--- config.mk ---
export PLATFORM = ihp-sg13g2
export DESIGN_NAME = bram_fifo_ctrl
export DESIGN_NICKNAME = d
export VERILOG_FILES = /design/src/rtl/bram_fifo_pkg.sv /design/src/rtl/fifo_skid_buf.sv /design/src/rtl/bram_fifo_ctrl.sv
export SDC_FILE = /design/constraint.sdc
export NUM_CORES = 1
export LEC_CHECK = 0
export BUFFER_PORTS_ARGS = -buffer_cell sg13g2_buf_2
export CORE_AREA = 18 18 144 110
export CTS_CLUSTER_DIAMETER = 40
export DETAILED_ROUTE_END_ITERATION = 7
export DIE_AREA = 0 0 162 128
export GPL_TIMING_DRIVEN = 0
export PLACE_DENSITY = 0.87
export SETUP_SLACK_MARGIN = 0.4
export SLEW_MARGIN = 5
export SYNTH_ARGS = -nofsm -noshare
export SYNTH_HDL_FRONTEND = slang
export SYNTH_SLANG_ARGS = --single-unit
export TNS_END_PERCENT = 5
--- constraint.sdc ---
create_clock -name CLK -period 4.09 [get_ports CLK]
set_input_delay 0.2045 -clock CLK [delete_from_list [all_inputs] [get_ports CLK]]
set_output_delay 0.2045 -clock CLK [all_outputs]
set_load 0.1 [all_outputs]
--- src/rtl/bram_fifo_pkg.sv ---
// Shared constants and types for the block-RAM FIFO controller (2048x8 RAM macro).
package bram_fifo_pkg;

    localparam int ADDR_W = 11;
    localparam int DATA_W = 8;
    localparam int DEPTH  = 2 ** ADDR_W;

    // Pointers carry one extra wrap bit so full and empty are distinguishable.
    typedef logic [ADDR_W:0] ptr_t;
    typedef logic [ADDR_W:0] level_t;

endpackage

--- src/rtl/fifo_skid_buf.sv ---
// Two-entry in-order output buffer that absorbs RAM read data and presents it
// on a valid/ready interface; the head entry is always driven on data.
module fifo_skid_buf
    import bram_fifo_pkg::*;
#(
    parameter int WIDTH = DATA_W
) (
    input  logic             clk,
    input  logic             rst_n,
    input  logic             push,
    input  logic [WIDTH-1:0] push_data,
    output logic             valid,
    input  logic             ready,
    output logic [WIDTH-1:0] data,
    output logic [1:0]       count
);

    logic [WIDTH-1:0] head_p2;
    logic [WIDTH-1:0] tail_p2;
    logic [1:0]       cnt_p2;
    logic             pop;

    assign valid = (cnt_p2 != 2'd0);
    assign pop   = valid & ready;
    assign data  = head_p2;
    assign count = cnt_p2;

    // Capture stage: RAM data lands here one cycle after the read issue.
    always_ff @(posedge clk or negedge rst_n) begin
        if (!rst_n) begin
            cnt_p2  <= 2'd0;
            head_p2 <= '0;
            tail_p2 <= '0;
        end else begin
            case (cnt_p2)
                2'd0: begin
                    if (push) begin
                        head_p2 <= push_data;
                        cnt_p2  <= 2'd1;
                    end
                end
                2'd1: begin
                    if (push && pop) begin
                        head_p2 <= push_data;
                    end else if (push) begin
                        tail_p2 <= push_data;
                        cnt_p2  <= 2'd2;
                    end else if (pop) begin
                        cnt_p2  <= 2'd0;
                    end
                end
                default: begin
                    // The issue logic never lets a capture arrive at a full buffer
                    // unless the head leaves on the same edge.
                    if (pop) begin
                        head_p2 <= tail_p2;
                        if (push) begin
                            tail_p2 <= push_data;
                        end else begin
                            cnt_p2 <= 2'd1;
                        end
                    end
                end
            endcase
        end
    end

endmodule

--- src/rtl/bram_fifo_ctrl.sv ---
// Streaming FIFO controller driving both ports of the 2048x8 dual-port RAM.
// Define FIFO_LEVEL_FLAGS_EN to add registered ALMOST_FULL / ALMOST_EMPTY outputs.
module bram_fifo_ctrl
    import bram_fifo_pkg::*;
#(
    parameter int ADDR_W = bram_fifo_pkg::ADDR_W,
    parameter int DATA_W = bram_fifo_pkg::DATA_W
`ifdef FIFO_LEVEL_FLAGS_EN
    ,
    parameter int ALMOST_FULL_TH  = 2040,
    parameter int ALMOST_EMPTY_TH = 4
`endif
) (
    input  logic              CLK,
    input  logic              RST_N,
    input  logic [DATA_W-1:0] IN_DATA,
    input  logic              IN_VALID,
    output logic              IN_READY,
    output logic [DATA_W-1:0] OUT_DATA,
    output logic              OUT_VALID,
    input  logic              OUT_READY,
    output logic [ADDR_W:0]   LEVEL,
    output logic [ADDR_W-1:0] BRAM_A0,
    output logic [DATA_W-1:0] BRAM_D0,
    output logic              BRAM_WE0,
    output logic              BRAM_CE0,
    output logic [DATA_W-1:0] BRAM_WEM0,
    output logic [ADDR_W-1:0] BRAM_A1,
    output logic              BRAM_CE1,
    output logic              BRAM_WE1,
    output logic [DATA_W-1:0] BRAM_D1,
    output logic [DATA_W-1:0] BRAM_WEM1,
    input  logic [DATA_W-1:0] BRAM_Q1
`ifdef FIFO_LEVEL_FLAGS_EN
    ,
    output logic              ALMOST_FULL,
    output logic              ALMOST_EMPTY
`endif
);

    ptr_t       wptr;
    ptr_t       rptr;
    ptr_t       ram_cnt;
    logic       inflight_p1;
    logic [1:0] skid_cnt;
    logic       push;
    logic       pop;
    logic       issue;
    logic [2:0] out_load;
    level_t     level_q;
    level_t     level_nxt;

    assign ram_cnt  = wptr - rptr;
    assign IN_READY = (ram_cnt != ptr_t'(DEPTH));
    assign push     = IN_VALID & IN_READY;
    assign pop      = OUT_VALID & OUT_READY;

    // Words already committed to the output side after this edge; keep it below
    // two so a capture never overruns the skid buffer.
    assign out_load = {1'b0, skid_cnt} + {2'b00, inflight_p1} - {2'b00, pop};
    assign issue    = (ram_cnt != '0) && (out_load < 3'd2);

    // Every word is counted once from acceptance to departure, wherever it sits.
    assign level_nxt = level_q + level_t'(push) - level_t'(pop);

    assign BRAM_A0   = wptr[ADDR_W-1:0];
    assign BRAM_D0   = IN_DATA;
    assign BRAM_WE0  = push;
    assign BRAM_CE0  = push;
    assign BRAM_WEM0 = '1;
    assign BRAM_A1   = rptr[ADDR_W-1:0];
    assign BRAM_CE1  = issue;
    assign BRAM_WE1  = 1'b0;
    assign BRAM_D1   = '0;
    assign BRAM_WEM1 = '0;
    assign LEVEL     = level_q;

    // Issue stage: pointers advance on the write and read-issue edges.
    always_ff @(posedge CLK or negedge RST_N) begin
        if (!RST_N) begin
            wptr        <= '0;
            rptr        <= '0;
            inflight_p1 <= 1'b0;
            level_q     <= '0;
        end else begin
            wptr        <= wptr + ptr_t'(push);
            rptr        <= rptr + ptr_t'(issue);
            inflight_p1 <= issue;
            level_q     <= level_nxt;
        end
    end

`ifdef FIFO_LEVEL_FLAGS_EN
    always_ff @(posedge CLK or negedge RST_N) begin
        if (!RST_N) begin
            ALMOST_FULL  <= 1'b0;
            ALMOST_EMPTY <= 1'b1;
        end else begin
            ALMOST_FULL  <= (level_nxt >= level_t'(ALMOST_FULL_TH));
            ALMOST_EMPTY <= (level_nxt <= level_t'(ALMOST_EMPTY_TH));
        end
    end
`endif

    fifo_skid_buf #(
        .WIDTH (DATA_W)
    ) u_skid (
        .clk       (CLK),
        .rst_n     (RST_N),
        .push      (inflight_p1),
        .push_data (BRAM_Q1),
        .valid     (OUT_VALID),
        .ready     (OUT_READY),
        .data      (OUT_DATA),
        .count     (skid_cnt)
    );

endmodule
==> results.cfg, run 1 <==
[routing]
ant_nets = 0
wirelength_um = 13400
routedWlPerCell_um = 24.5
drt_iter0_markers = 217
firstDrtPassIters = 4
vias = 3212
viasPerCell = 5.90
drcViolationCount = 0

[floorplanning]
die_w_um = 162
ios = 100
start_util_pct = 56.4
nWellTaps = 0
die_y_um = 128
coreArea_um2 = 11400
dieArea_um2 = 20700
row_count = 24

[placed_design]
dp_hpwl_um = 10700
dp_slack_ps = 1320
io_buffers = 66
gp_congestion = 0.507
dpl.cell_count = 534

[cts]
postCtsSetupRepairBufs = 0
ctsResizeCount = 0
cts_made_buffers = 9
clk_path_buf_depth = 2
cts.sinks = 55
root_buffer = buf_4
htreeDepth = 3
path_clk_slew_ps = 50
hold_buffers = 0
clk_latency_ps = 240
tritoncts = done

[pwr]
p_per_area_nw_per_um2 = 372
p_leak_nw = 283
irDropWorstVdd_mv = 6.21

[timing]
fmax_ghz = 0.324
worstMarginPinSlew_ps = 389
period_share_pct = 75.5
setup_tns_ps = 0
fanout_violations = 0
fin_crit_ps = 3090
hold_viol = 0
slew_violations = 0
rsz0062_at_grt = no
maxSlewHeadroom_pct = 84.5
setup_viol = 0
finalWorstSetupSlack_ps = 1000
fin_skew_ps = 9.27

[grt]
grt_antenna_before_repair = 0
grt_max_degree = 9
first_global_vias = 3186
grt-ovfl-total = 0
grtUsageTotal_pct = 8.82
grt_pass1_wl_um = 21000

[setup_path]
critPathMaxFanout = 8
crit_type = reg2out
required_ps = 3890
r2r-start = rptr[2]$_DFF_PN0_
critPathArrivalTime_ps = 2880
r2r_slack_ps = 1320
r2r-end = LEVEL[6]$_DFF_PN0_
r2r_cells = 16
cp-start-kind = flip-flop
worst_setup_path_end_kind = primary output

[synth]
yosys-top-cells-area = dfrbpq_1, xnor2_1, buf_1
ys_seq_area_share_pct = 41.8
synth_top_area_cell = dfrbpq_1
synth_ff_type = dfrbpq_1
synth_top_area_share_pct = 41.8
ys_seq_elements = 55
syn-mean-instance-area_um2 = 15.3
ys_types = 39
ys_warn_count = 1
netlist_instances = 421
syn_area_um2 = 6440

[layout]
drive_above_1_share_pct = 16.4
syn2layout_area_growth_pct = 16.7
ff_latch_area_um2 = 2690
insertedDiodeCount = 0
multi_input_area_um2 = 3000
stdcell_count = 544
nFillCells = 585
fin_nets = 565

[min_path]
hold-path-cell-count = 2
holdPathEnd = u_skid.tail_p2[0]$_DFFE_PN0P_
min_path_type = in2reg
min-delay-start = BRAM_Q1[0]

[outcome]
status = complete, no violations

[run]
cap_violations = 0
==> synthesized netlist by cell type (all sizes together), types with 8 or more instances <==
| master | instances |
|---|---|
| xnor2 | 35 |
| a21oi | 27 |
| nand4 | 15 |
| mux2 | 13 |
| buf | 69 |
| nor2b | 19 |
| nand3 | 17 |
| dfrbpq | 55 |
| nor3 | 8 |
| inv | 18 |
| o21ai | 19 |
| nor2 | 11 |
| nand2 | 34 |
| a221oi | 9 |
| and2 | 15 |
| nand2b | 12 |
==> registers in the layout (all words and copies together), names as in the netlist <==
signal / count
rptr: 12
wptr: 12
LEVEL: 12
u_skid.tail_p2: 8
u_skid.count: 2
inflight_p1: 1
u_skid.data: 8
==> layout by cell type (no fill, tap or decap), types with 5 or more instances in the layout <==
master    instances
buf_1            87
buf_2            67
dfrbpq_1         55
xnor2_1          35
nand2_1          34
a21oi_1          26
nor2b_1          19
o21ai_1          19
inv_1            18
nand3_1          17
tielo            17
and2_1           15
nand4_1          15
nand2b_1         12
mux2_1           12
nor2_1           11
buf_4            10
a221oi_1          9
tiehi             8
nor3_1            7
or4_1             6
and3_1            6
or2_1             5
nor4_1            5
==> final cells by class <==
| class | instances | share of cell area, % |
|---|---|---|
| Buffer | 69 | 8.23 |
| Clock buffer | 9 | 1.74 |
| Clock inverter | 1 | 0.0724 |
| Inverter | 18 | 1.47 |
| Multi-Input combinational cell | 277 | 39.9 |
| Sequential cell | 55 | 35.9 |
| Tie cell | 25 | 2.41 |
| Timing Repair Buffer | 90 | 10.3 |
==> worst max-delay path by stage <==
| stage | startpoint | to | slack (ps) | cells after the start |
|---|---|---|---|---|
| 3_5_place_dp | rptr[2]$_DFF_PN0_ | BRAM_CE0 | 1320 | 15 |
| 4_1_cts | rptr[2]$_DFF_PN0_ | BRAM_CE0 | 1020 | 15 |
| 2_1_floorplan | rptr[2]$_DFF_PN0_ | LEVEL[10]$_DFF_PN0_ | 1930 | 10 |
| 5_1_grt | rptr[2]$_DFF_PN0_ | BRAM_CE0 | 820 | 15 |
| 6_report | rptr[2]$_DFF_PN0_ | BRAM_CE0 | 1000 | 15 |
| 3_3_place_gp | rptr[2]$_DFF_PN0_ | BRAM_WE0 | 1970 | 13 |
==> per-stage QoR <==
step                      total power (W)  instance area, um^2  hold slack (ps)  util (%)
final                             0.00280                 7520              160      65.9
after global routing              0.00294                 7520              130      65.9
after CTS                         0.00280                 7520              149      65.9
after detailed placement          0.00260                 7380              272      64.7
after global placement            0.00253                 7200              269      63.2
after floorplan                   0.00228                 6610              268         -
==> layer usage <==
layer,vias up,wire (um),track usage [%]
Metal1,1655,-,-
Metal2,1460,7070,22.8
Metal3,95,5810,13.5
Metal4,2,437,0.159
Metal5,-,34,0
==> logic make-up (layout without fill, tap and decap cells) <==
family | after synthesis | after routing | synth area share, %
AOI/OAI and AO/OA | 61 | 61 | 9.72
and+or+nand+nor | 164 | 164 | 24.4
other | 2 | 25 | 0.225
buffers and inverters | 87 | 187 | 11.3
DFF | 55 | 55 | 41.8
muxes | 13 | 13 | 3.69
xor gates and xnor gates | 39 | 39 | 8.79
==> power by group <==
part           total [W]  switching (W)  internal (W)
combinational    0.00145        0.00102      0.000429
sequential       0.00115       0.000140       0.00101
clock           0.000197       0.000115     0.0000820
total            0.00280        0.00128       0.00152
==> critical path: stages (launching register included) <==
cell and delay (ps):
dfrbpq_1 220, buf_16 90, buf_1 140, nand2b_1 120, a221oi_1 280, nor3_1 100, o21ai_1 140, a22oi_1 130
or4_1 290, a21o_2 170, buf_8 90, inv_8 30, buf_1 250, buf_16 150, buf_1 170, buf_2 270
(Power assumes the default switching activity.)
==> run 2, diff against run 1 <==
- CORE_AREA: 18 18 144 110 -> 18 18 157 118
- DIE_AREA: 0 0 162 128 -> 0 0 175 136
- PLACE_DENSITY: 0.87 -> 0.77
- clock period: 4.09 -> 2.49 ns (I/O delays scaled with it)
==> results.cfg, run 2 (synthesis results as in run 1) <==
[floorplanning]
nWellTaps = 0
die_y_um = 136
die_w_um = 175
start_util_pct = 47.2
dieArea_um2 = 23800
coreArea_um2 = 13600
row_count = 26
ios = 100

[timing]
finalHoldWorstSlack_ps = 147
maxSlewHeadroom_pct = 84.3
period_share_pct = 93.4
slew_violations = 0
hold_viol = 0
worstMarginPinSlew_ps = 394
fanout_violations = 0
rsz0062_at_grt = yes
fin_skew_ps = 5.42
setup_viol = 0
fin_crit_ps = 2330
fmax_ghz = 0.430

[cts]
root_buffer = buf_8
path_clk_slew_ps = 30
clk_path_buf_depth = 2
htreeDepth = 3
cts.sinks = 55
cts_made_buffers = 9
hold_buffers = 0
clk_latency_ps = 180
tritoncts = done

[setup_path]
cp-start-kind = flip-flop
worst_setup_path_end_kind = flip-flop
critPathMaxFanout = 3
required_ps = 2540
critPathArrivalTime_ps = 2370
r2r-end = LEVEL[5]$_DFF_PN0_
r2r_slack_ps = 160
r2r-start = rptr[1]$_DFF_PN0_
r2r_cells = 23
crit_type = reg2reg

[layout]
insertedDiodeCount = 0
syn2layout_area_growth_pct = 24.2
layout_commonest_cell = buf_1
fin_nets = 595
postLayoutCoreUtil_pct = 58.7
layout_common_cells = buf_1, buf_2, dfrbpq_1
drive_above_1_share_pct = 19.5

[grt]
grtUsageTotal_pct = 8.10
grt-ovfl-total = 0
grt_pass1_wl_um = 22100
grt_antenna_before_repair = 0
grt_max_degree = 9
first_global_vias = 3374

[routing]
vias = 3302
wl_metal3_um = 6640
metal2_length_um = 6860
dr.max_layer_used = Metal4
drcViolationCount = 0
routedWlPerCell_um = 24.3
viasPerCell = 5.75
wirelength_um = 13900
dr_wl_metal4_um = 447
drt_iter0_markers = 204
ant_nets = 0
firstDrtPassIters = 4

[pwr]
total_power_w = 0.00498
p_leak_nw = 406
p_per_area_nw_per_um2 = 623
irDropWorstVdd_mv = 6.66

[run]
cap_violations = 0

[outcome]
status = complete, no violations

[placed_design]
io_buffers = 66
gp_congestion = 0.550
dp_hpwl_um = 10900

[min_path]
min-delay-start = BRAM_Q1[2]
holdPathEnd = u_skid.tail_p2[2]$_DFFE_PN0P_
hold-path-cell-count = 2
min_path_type = in2reg
-- run 2: changes by cell type in the layout (fill, tap and decap cells not counted), moves of 6 or more --
cell,previous run,this run
buf_1,87,106
buf_2,67,73
buf_4,10,3
buf_8,2,12
-- run 2: layout make-up --
| cell class | count | area (um^2) |
|---|---|---|
| buffer | 69 | 621 |
| fill | 719 | 5640 |
| multi-input combinational | 277 | 3060 |
| clock inverter | 1 | 5.44 |
| clock buffer | 9 | 212 |
| inverter | 18 | 111 |
| tie | 25 | 181 |
| sequential | 55 | 2700 |
| timing repair buffer | 120 | 1110 |
-- run 2: metrics by stage --
step / instance area [um^2] / instances / setup WS (ps) / TNS [ps]
2_1_floorplan: 6610 / 444 / 369 / 0
3_3_place_gp: 7210 / 510 / 414 / 0
3_5_place_dp: 7380 / 533 / -218 / -1420
4_1_cts: 7970 / 572 / 299 / 0
5_1_grt: 8000 / 574 / 2.92 / 0
6_report: 8000 / 574 / 163 / 0
-- run 2: worst max path at each step --
| stage | start | endpoint | slack, ps | depth (start not counted) |
|---|---|---|---|---|
| global placement | rptr[2]$_DFF_PN0_ | BRAM_WE0 | 410 | 13 |
| floorplan | rptr[2]$_DFF_PN0_ | rptr[0]$_DFF_PN0_ | 370 | 9 |
| detailed placement | rptr[2]$_DFF_PN0_ | wptr[6]$_DFF_PN0_ | -220 | 16 |
| finish | rptr[1]$_DFF_PN0_ | LEVEL[5]$_DFF_PN0_ | 160 | 23 |
| CTS | rptr[1]$_DFF_PN0_ | LEVEL[5]$_DFF_PN0_ | 300 | 24 |
| global route | rptr[1]$_DFF_PN0_ | LEVEL[5]$_DFF_PN0_ | 3 | 23 |
-- run 2: power by group --
group | switching, W | total [W] | internal (W)
Combinational | 0.00175 | 0.00260 | 0.000852
Clock | 0.000213 | 0.000480 | 0.000267
Sequential | 0.000228 | 0.00190 | 0.00167
Total | 0.00219 | 0.00498 | 0.00279
-- run 2: what timing repair did --
| item | in CTS | in global routing |
|---|---|---|
| setup buffers | 29 | 2 |
| resized for setup | 26 | 4 |
| pin swaps | 12 | 4 |
| setup endpoints to repair | 34 | 28 |
-- run 2: routing by layer --
| metal | global-route usage, % | up-vias |
|---|---|---|
| Metal1 | - | 1713 |
| Metal2 | 19.9 | 1487 |
| Metal3 | 13.3 | 102 |
| Metal4 | 0.0799 | 0 |
| Metal5 | 0 | - |
-- run 2: critical path, cell delays in order (launching register included) --
cell,delay (ps)
dfrbpq_2,190
buf_8,80
buf_16,70
nor2b_2,80
nor4_2,160
nor2b_2,140
nand4_1,160
buf_1,110
buf_2,80
buf_1,60
buf_1,60
buf_2,70
buf_1,60
buf_1,70
buf_1,60
buf_1,60
buf_1,60
buf_1,60
buf_1,60
buf_2,70
nor3_2,70
nand4_1,140
a21oi_2,110
xnor2_1,110
